[src/rtl/y86_pkg.sv]
// y86_pkg: shared Y86 pipeline definitions.
//   icode constants, ALU function codes, branch/cmov condition codes,
//   the "no register" ID and the condition-code record.
package y86_pkg;

    // Instruction codes seen by the execute stage
    localparam logic [3:0] I_RRMOVQ = 4'h2;  // rrmovq / cmovXX
    localparam logic [3:0] I_OPQ    = 4'h6;
    localparam logic [3:0] I_JXX    = 4'h7;

    // ALU function codes (ifun of OPq)
    localparam logic [3:0] ADD = 4'h0;
    localparam logic [3:0] SUB = 4'h1;   // B - A
    localparam logic [3:0] AND = 4'h2;
    localparam logic [3:0] XOR = 4'h3;

    // Condition codes (ifun of jXX / cmovXX)
    localparam logic [3:0] C_YES = 4'h0;
    localparam logic [3:0] C_LE  = 4'h1;
    localparam logic [3:0] C_L   = 4'h2;
    localparam logic [3:0] C_E   = 4'h3;
    localparam logic [3:0] C_NE  = 4'h4;
    localparam logic [3:0] C_GE  = 4'h5;
    localparam logic [3:0] C_G   = 4'h6;

    // Register ID meaning "no destination"
    localparam logic [3:0] RNONE = 4'hF;

    typedef struct packed {
        logic zf;
        logic sf;
        logic of;
    } cc_t;

endpackage

[src/rtl/exec_cc_stage_cond_eval.sv]
// cond_eval: combinational Y86 condition evaluation for jXX / cmovXX.
// Ports:
//   zf, sf, of : condition codes to test
//   ifun       : condition selector (C_* in y86_pkg)
//   cnd        : 1 when the condition holds; 0 for undefined selectors
module cond_eval
    import y86_pkg::*;
(
    input  logic       zf,
    input  logic       sf,
    input  logic       of,
    input  logic [3:0] ifun,
    output logic       cnd
);

    logic lt;

    assign lt = sf ^ of;

    always_comb begin
        cnd = 1'b0;
        case (ifun)
            C_YES: cnd = 1'b1;
            C_LE:  cnd = lt | zf;
            C_L:   cnd = lt;
            C_E:   cnd = zf;
            C_NE:  cnd = ~zf;
            C_GE:  cnd = ~lt;
            C_G:   cnd = ~lt & ~zf;
            default: cnd = 1'b0;
        endcase
    end

endmodule

[src/rtl/exec_cc_stage.sv]
// exec_cc_stage: Y86 execute-stage back end.
//   Captures the ALU result into the E->M register, maintains the
//   condition-code register (ZF/SF/OF) and evaluates Cnd for jXX/cmovXX.
// Ports:
//   clk, rst              : clock, asynchronous active-high reset
//   in_valid / in_ready   : upstream handshake (in_ready combinational)
//   in_icode, in_ifun     : instruction and function codes
//   in_alu_a/b/result     : ALU operands and result
//   in_dstE               : destination for valE
//   cc_inhibit            : block CC update (later-stage exception)
//   flush                 : squash the output register at the edge
//   out_valid / out_ready : downstream handshake
//   out_icode/valE/dstE/cnd : registered E->M payload
//   cc_zf, cc_sf, cc_of   : current condition codes
module exec_cc_stage
    import y86_pkg::*;
#(
    parameter int unsigned WIDTH = 64,
    parameter logic [3:0]  RNONE = y86_pkg::RNONE
) (
    input  logic             clk,
    input  logic             rst,
    input  logic             in_valid,
    output logic             in_ready,
    input  logic [3:0]       in_icode,
    input  logic [3:0]       in_ifun,
    input  logic [WIDTH-1:0] in_alu_a,
    input  logic [WIDTH-1:0] in_alu_b,
    input  logic [WIDTH-1:0] in_alu_result,
    input  logic [3:0]       in_dstE,
    input  logic             cc_inhibit,
    input  logic             flush,
    output logic             out_valid,
    input  logic             out_ready,
    output logic [3:0]       out_icode,
    output logic [WIDTH-1:0] out_valE,
    output logic [3:0]       out_dstE,
    output logic             out_cnd,
    output logic             cc_zf,
    output logic             cc_sf,
    output logic             cc_of
);

    cc_t        cc_q;
    cc_t        cc_new;
    logic       accept;
    logic       cc_upd;
    logic       cnd;
    logic       cnd_d;
    logic [3:0] dste_d;
    logic       a_msb, b_msb, r_msb;

    // Only the sign bits of the operands feed the overflow logic.
    logic       unused_ok;
    assign unused_ok = ^{in_alu_a[WIDTH-2:0], in_alu_b[WIDTH-2:0]};

    assign in_ready = ~out_valid | out_ready;
    assign accept   = in_valid & in_ready;

    assign a_msb = in_alu_a[WIDTH-1];
    assign b_msb = in_alu_b[WIDTH-1];
    assign r_msb = in_alu_result[WIDTH-1];

    // Condition is tested against the CC held before this instruction.
    cond_eval u_cond_eval (
        .zf   (cc_q.zf),
        .sf   (cc_q.sf),
        .of   (cc_q.of),
        .ifun (in_ifun),
        .cnd  (cnd)
    );

    always_comb begin
        cnd_d  = 1'b0;
        dste_d = in_dstE;
        if (in_icode == I_RRMOVQ || in_icode == I_JXX) begin
            cnd_d = cnd;
        end
        if (in_icode == I_RRMOVQ && !cnd) begin
            dste_d = RNONE;
        end
    end

    // Undefined ALU functions leave the whole CC register untouched.
    always_comb begin
        cc_new    = cc_q;
        cc_new.zf = (in_alu_result == '0);
        cc_new.sf = r_msb;
        cc_upd    = accept && (in_icode == I_OPQ) && !cc_inhibit && !flush;
        case (in_ifun)
            ADD:      cc_new.of = (a_msb == b_msb) && (r_msb != a_msb);
            SUB:      cc_new.of = (a_msb != b_msb) && (r_msb != b_msb);
            AND, XOR: cc_new.of = 1'b0;
            default: begin
                cc_new = cc_q;
                cc_upd = 1'b0;
            end
        endcase
    end

    always_ff @(posedge clk or posedge rst) begin
        if (rst) begin
            cc_q <= '{zf: 1'b1, sf: 1'b0, of: 1'b0};
        end else if (cc_upd) begin
            cc_q <= cc_new;
        end
    end

    always_ff @(posedge clk or posedge rst) begin
        if (rst) begin
            out_valid <= 1'b0;
            out_icode <= '0;
            out_valE  <= '0;
            out_dstE  <= RNONE;
            out_cnd   <= 1'b0;
        end else if (flush) begin
            out_valid <= 1'b0;
            out_dstE  <= RNONE;
        end else if (accept) begin
            out_valid <= 1'b1;
            out_icode <= in_icode;
            out_valE  <= in_alu_result;
            out_dstE  <= dste_d;
            out_cnd   <= cnd_d;
        end else if (out_ready) begin
            out_valid <= 1'b0;
        end
    end

    assign cc_zf = cc_q.zf;
    assign cc_sf = cc_q.sf;
    assign cc_of = cc_q.of;

endmodule

[config.mk]
export PLATFORM = asap7
export DESIGN_NAME = exec_cc_stage
export DESIGN_NICKNAME = d
export VERILOG_FILES = /design/src/rtl/y86_pkg.sv /design/src/rtl/exec_cc_stage_cond_eval.sv /design/src/rtl/exec_cc_stage.sv
export SDC_FILE = /design/constraint.sdc
export NUM_CORES = 1
export LEC_CHECK = 0
export BUFFER_PORTS_ARGS = -buffer_cell BUFx2_ASAP7_75t_R
export CAP_MARGIN = 0
export CORE_UTILIZATION = 47
export CORNER = WC
export DETAILED_ROUTE_END_ITERATION = 8
export PLACE_DENSITY = 0.91
export SYNTH_ARGS = -nofsm -noshare
export SYNTH_HDL_FRONTEND = slang
export SYNTH_HIERARCHICAL = 1
export SYNTH_MINIMUM_KEEP_SIZE = 0
export SYNTH_SLANG_ARGS = --single-unit
[constraint.sdc]
# times in ps, capacitances in fF
create_clock -name clk -period 1610 [get_ports clk]
set_input_delay 322 -clock clk [delete_from_list [all_inputs] [get_ports clk]]
set_output_delay 322 -clock clk [all_outputs]
set_load 1 [all_outputs]
==> results of run 1 <==
-- how the worst min path moves through the flow --
stage	startpoint	endpoint	slack [ps]
2_1_floorplan	out_dstE[0]	out_dstE[0]	80
3_3_place_gp	out_dstE[3]	out_dstE[3]	83
3_5_place_dp	out_dstE[2]	out_dstE[2]	84
4_1_cts	out_dstE[2]	out_dstE[2]	83
5_1_grt	out_dstE[1]	out_dstE[1]	86
6_report	out_dstE[2]	out_dstE[2]	83
-- layer usage --
metal | vias up | part of all wire | global-route usage
M6 | 0 | 0 | 0
M1 | 1646 | - | -
M4 | 49 | 0.21 | 0.0693
M7 | - | 0 | 0
M2 | 2441 | 0.34 | 0.244
M5 | 0 | 0.030 | 0.0245
M3 | 459 | 0.42 | 0.179
-- stage by stage --
step / total power [W] / worst slack (ps) / std cells
after CTS: 0.000111 / 775 / 698
after detailed placement: 0.0000819 / 677 / 683
final: 0.000111 / 772 / 698
after global routing: 0.000114 / 753 / 698
after global placement: 0.0000813 / 688 / 683
after floorplan: 0.0000691 / 806 / 463
-- cell type report --
| type | count | area, um^2 |
|---|---|---|
| well taps | 78 | 2.27 |
| tie cells | 77 | 3.37 |
| flip-flops and latches | 77 | 29.2 |
| inverters | 91 | 4.01 |
| clock buffers | 15 | 1.79 |
| fillers | 573 | 40.5 |
| repair buffers | 165 | 12.1 |
| multi-input cells | 195 | 19.3 |
-- power by group through the flow --
stage                     clock (W)  sequential, W  combinational (W)
after floorplan                   0      0.0000501          0.0000190
after global placement            0      0.0000500          0.0000313
after detailed placement          0      0.0000502          0.0000317
after CTS                 0.0000298      0.0000492          0.0000319
after global routing      0.0000312      0.0000494          0.0000336
final                     0.0000296      0.0000491          0.0000319
-- state kept, by name, summed over array words and instances, names as in the netlist --
name and flops:
out_icode 4, cc_of 1, out_valid 1, out_cnd 1
cc_sf 1, out_valE 64, out_dstE 4, cc_zf 1
-- synth_stat cells (all sizes together) --
master     instances  area (um^2)
NAND2              3        0.262
DFFASRHQN         77         29.2
AO22               1        0.131
NOR2               5        0.437
OR5                8        0.933
AO21               6        0.539
OA21              70         7.14
AND4               1        0.102
AND2               1       0.0875
TIEHI              1       0.0437
BUF               23         1.69
AND5               1        0.117
OAI21              2        0.233
OR3               71         6.25
OR2                2        0.175
INV               91         3.98
NOR3               1        0.160
AOI22              5        0.729
OA211              1        0.117
AND3               1       0.0875
XNOR2              2        0.335
AOI21              3        0.350
OR4               11         1.12
-- cell families after synthesis --
family | after synthesis
flops | 77
other cells | 1
simple gates | 105
xor+xnor | 2
compound gates | 88
buf+inv | 114
==> results.sh, run 1 <==
export IMPL_path_clk_slew_ps=33
export IMPL_crit_slowest_cell="BUFx2"
export IMPL_worstPathArrival_ps=899
export IMPL_viasPerCell=6.58
export IMPL_crit_end="out_cnd"
export IMPL_clk_path_buf_depth=2
export IMPL_area_growth_pct=32.9
export IMPL_synth_compound_area_share=0.170
export IMPL_synth_xor_area_frac=0.00618
export IMPL_layout_nets=826
export IMPL_p_sw_w=0.0000314
export IMPL_syn_avg_cell_area_um2=0.140
export IMPL_period_needed_ps=838
export IMPL_regToRegSetupSlack_ps=934
export IMPL_drive_gt1_frac=0.416
export IMPL_setup_tns_ps=0
export IMPL_finish_utilization=0.640
export IMPL_placed_cell_area_um2=70.2
export IMPL_seq_area_frac_synth=0.538
export IMPL_synth_fa_ha_area_frac=0
export IMPL_synth_area_um2=54.2
export IMPL_critPathRequiredTime_ps=1671
export IMPL_cp_num_buf_inv=3
export IMPL_coreArea_um2=113
export IMPL_wl_m2_um=471
export IMPL_pwr_share_seq=0.444
export IMPL_cts_resized=0
export IMPL_cp_max_fo=70
export IMPL_initial_core_util=0.482
export IMPL_drc=0
export IMPL_path_depth=7
export IMPL_port_buffers=161
export IMPL_drv_cap=0
export IMPL_cp_top_family="buffers and inverters"
export IMPL_power_density_mw_per_mm2=1540
export IMPL_cts_tree="built"
export IMPL_synth_seq_cells=77
export IMPL_diodes=0
export IMPL_ant_nets=0
export IMPL_gp_congestion=0.556
export IMPL_die_w_um=12.7
export IMPL_drt_iter0_markers=122
export IMPL_final_common_cell="BUFx2"
export IMPL_r2r_cells=6
export IMPL_final_max_slew_violation_count=0
export IMPL_r2r_start="out_valid"
export IMPL_pwr_share_comb=0.288
export IMPL_min_path_cells=1
export IMPL_clock_sinks=77
export IMPL_outcome="finished, final reports clean"
export IMPL_clock_latency_ps=90
export IMPL_peakVddDrop_v=0.000779
export IMPL_avgRoutedWirePerCell_um=1.99
export IMPL_worstMarginPinSlew_ps=270
export IMPL_cts_hold_buf=0
export IMPL_maxSlewHeadroom=0.158
export IMPL_first_pass_iters=3
export IMPL_path_cells="BUFx2 -> OAI21x1 -> BUFx5 -> NOR2x1 -> BUFx2 -> AND5x1 -> AO21x1"
export IMPL_synthCells=387
export IMPL_fp_dieArea_um2=162
export IMPL_ys_warn_count=33
export IMPL_grt_util_all_layers=0.103
export IMPL_grt_pass1_wl_um=2150
export IMPL_m4_length_um=288
export IMPL_clock_power_share=0.268
export IMPL_gr_total_overflow=0
export IMPL_rows=39
export IMPL_most_common_layout_cells="BUFx2 (165), INVx1 (90), DFFASRHQNx1 (77), TIEHIx1 (77)"
export IMPL_wirelength_um=1390
export IMPL_design_area_um2=72.0
export IMPL_ctsHtreeMaxLevel=3
export IMPL_swShare=0.283
export IMPL_hold_slack_ps=83.1
export IMPL_grt_pass1_vias=4233
export IMPL_cts_inserted_buffers=9
export IMPL_yosys_area_share_simple=0.180
export IMPL_dr_wl_m3_um=585
export IMPL_io_pin_count=288
export IMPL_setup_viol=0
export IMPL_dpl_hpwl_um=1070
export IMPL_crit_type="in2reg"
export IMPL_post_route_period_util=0.520
export IMPL_skew_ps=6.30
export IMPL_hold_path_class="reg2reg"
export IMPL_die_h_um=12.7
export IMPL_root_buffer="BUFx4"
export IMPL_synth_comb_area_leader="simple AND/OR/NAND/NOR gates"
export IMPL_fmax_ghz=1.19
export IMPL_rsz0062_at_grt="false"
export IMPL_cpMostUsedCell="BUFx2"
export IMPL_vias=4595
export IMPL_grt_max_degree=71
export IMPL_timing_rr_end="out_dstE[1]"
export IMPL_yosysUniqueCellTypes=27
export IMPL_start_kind="primary input"
export IMPL_p_int_w=0.0000787
export IMPL_post_cts_setup_buffers=0
export IMPL_p_leak_nw=647
export IMPL_slowest_delay_ps=171
export IMPL_startpoint="in_valid"
export IMPL_finalHoldViolCount=0
export IMPL_endpoint_kind="register"
Note: power is estimated with default switching activity, not from simulation.
==> run 2: changes to the inputs <==
--- a/config.mk
+++ b/config.mk
@@ -7,10 +7,10 @@
 export LEC_CHECK = 0
 export BUFFER_PORTS_ARGS = -buffer_cell BUFx2_ASAP7_75t_R
 export CAP_MARGIN = 0
-export CORE_UTILIZATION = 47
+export CORE_UTILIZATION = 40
 export CORNER = WC
 export DETAILED_ROUTE_END_ITERATION = 8
-export PLACE_DENSITY = 0.91
+export PLACE_DENSITY = 0.83
 export SYNTH_ARGS = -nofsm -noshare
 export SYNTH_HDL_FRONTEND = slang
 export SYNTH_HIERARCHICAL = 1
==> constraint.sdc (replaced) <==
# times in ps, capacitances in fF
create_clock -name clk -period 750 [get_ports clk]
set_input_delay 150 -clock clk [delete_from_list [all_inputs] [get_ports clk]]
set_output_delay 150 -clock clk [all_outputs]
set_load 1 [all_outputs]
==> run 2 against run 1 <==
Count of clock-buffer cells in the layout is 3 lower. Worst hold slack worse by 0.41 ps. Clock power up 99%. Design area rose by 0.30%. First-iteration DRC count is 9.0% lower. Global-route usage shrank 1.3 points. Critical path type is now reg2reg. Total power up 110%. Non-clock buffer count is 3 higher. Combinational power increased by 110%. Largest cell class unchanged.
==> results.sh, run 2 (same netlist as run 1, synthesis figures left out) <==
export IMPL_rows=42
export IMPL_first_pass_iters=4
export IMPL_initial_core_util=0.412
export IMPL_crit_type="reg2reg"
export IMPL_clock_sinks=77
export IMPL_setup_viol=0
export IMPL_hold_slack_ps=82.7
export IMPL_ant_nets=0
export IMPL_wl_m2_um=495
export IMPL_outcome="finished, final reports clean"
export IMPL_start_kind="register"
export IMPL_coreArea_um2=132
export IMPL_diodes=0
export IMPL_largestRegisters="out_valE: 64 flops, out_dstE: 4 flops, out_icode: 4 flops"
export IMPL_critPathRequiredTime_ps=812
export IMPL_fp_dieArea_um2=186
export IMPL_vias=4665
export IMPL_clk_path_buf_depth=2
export IMPL_m4_length_um=248
export IMPL_gp_congestion=0.559
export IMPL_power_density_mw_per_mm2=3220
export IMPL_drc=0
export IMPL_crit_slowest_cell="DFFASRHQNx1"
export IMPL_regMostFlops="out_valE"
export IMPL_area_growth_pct=33.3
export IMPL_skew_ps=5.94
export IMPL_setup_tns_ps=0
export IMPL_regToRegSetupSlack_ps=282
export IMPL_die_h_um=13.6
export IMPL_die_w_um=13.6
export IMPL_cts_resized=0
export IMPL_maxSlewHeadroom=0.326
export IMPL_path_cells="OAI21x1 -> BUFx5 -> OR2x2 -> OR3x4 -> NAND2x1 -> OA21x2"
export IMPL_io_pin_count=288
export IMPL_cts_tree="built"
export IMPL_final_common_cell="BUFx2"
export IMPL_post_route_period_util=0.623
export IMPL_hold_path_class="in2reg"
export IMPL_grt_util_all_layers=0.0905
export IMPL_layout_nets=829
export IMPL_worstMarginPinSlew_ps=216
export IMPL_grt_max_degree=70
export IMPL_dpl_hpwl_um=1080
export IMPL_drive_gt1_frac=0.419
export IMPL_peakVddDrop_v=0.00121
export IMPL_finalHoldViolCount=0
export IMPL_largest_reg_flops=64
export IMPL_ctsHtreeMaxLevel=3
export IMPL_worstPathArrival_ps=529
export IMPL_final_max_slew_violation_count=0
export IMPL_cp_num_buf_inv=1
export IMPL_setup_slack_ps=282
export IMPL_endpoint_kind="register"
export IMPL_cts_inserted_buffers=9
export IMPL_root_buffer="BUFx4"
export IMPL_period_needed_ps=468
export IMPL_dp_worst_setup_slack_ps=223
export IMPL_post_cts_setup_buffers=0
export IMPL_avgRoutedWirePerCell_um=1.99
export IMPL_port_buffers=161
export IMPL_p_leak_nw=648
export IMPL_fmax_ghz=2.14
export IMPL_most_common_layout_cells="BUFx2 (166), INVx1 (90), DFFASRHQNx1 (77), TIEHIx1 (77)"
export IMPL_path_clk_slew_ps=36
export IMPL_cp_top_family="simple AND/OR/NAND/NOR gates"
export IMPL_grt_pass1_wl_um=2090
export IMPL_clock_latency_ps=91
export IMPL_grt_pass1_vias=4245
export IMPL_wirelength_um=1410
export IMPL_gr_total_overflow=0
export IMPL_cts_hold_buf=0
export IMPL_slowest_delay_ps=109
export IMPL_dr_wl_m3_um=602
export IMPL_viasPerCell=6.60
export IMPL_cp_max_fo=69
export IMPL_drv_cap=0
export IMPL_rsz0062_at_grt="false"
export IMPL_drt_iter0_markers=111
## run 2: tightest hold or removal path: cells and delay by family
family	cells	cell delay, ps
buffers and inverters	2	35
AO/OA/AOI/OAI	1	15
## run 2: final timing paths
check | from | endpoint | cells after the start
worst max-delay path | out_valid | cc_sf | 6
worst min-delay path | in_dstE[1] | out_dstE[1] | 3
worst max register to register | out_valid | cc_sf | 6
worst min register to register | out_dstE[0] | out_dstE[0] | 1
max in group asynchronous | rst | out_valE[51] | 3
min in group asynchronous | rst | out_valE[10] | 2
## run 2: where the power goes
part | switching (W) | internal, W
Combinational | 0.0000336 | 0.0000343
Clock | 0.0000317 | 0.0000271
Sequential | 0.00000414 | 0.000101
## run 2: per-layer routing
layer	up-vias	share of wire	track usage
M3	473	0.43	0.162
M6	0	0	0
M2	2477	0.35	0.210
M7	-	0	0
M4	63	0.18	0.0496
M5	0	0.044	0.0288
M1	1652	-	-
## run 2: through the flow
stage                     utilization  cell area, um^2  std cells  total power (W)
after global placement          0.537             70.7        692         0.000174
after CTS                       0.549             72.3        707         0.000232
after detailed placement        0.537             70.7        692         0.000175
after floorplan                     -             57.5        463         0.000148
after global routing            0.549             72.3        707         0.000240
final                           0.549             72.3        707         0.000232
## run 2: cell type report
class                           instances  area, um^2
Multi-Input combinational cell        195        19.3
Timing Repair Buffer                  168        12.3
Tap cell                               84        2.45
Inverter                               91        4.01
Clock inverter                          3       0.233
Tie cell                               77        3.37
Clock buffer                           12        1.37
Sequential cell                        77        29.2
Fill cell                             612        59.4
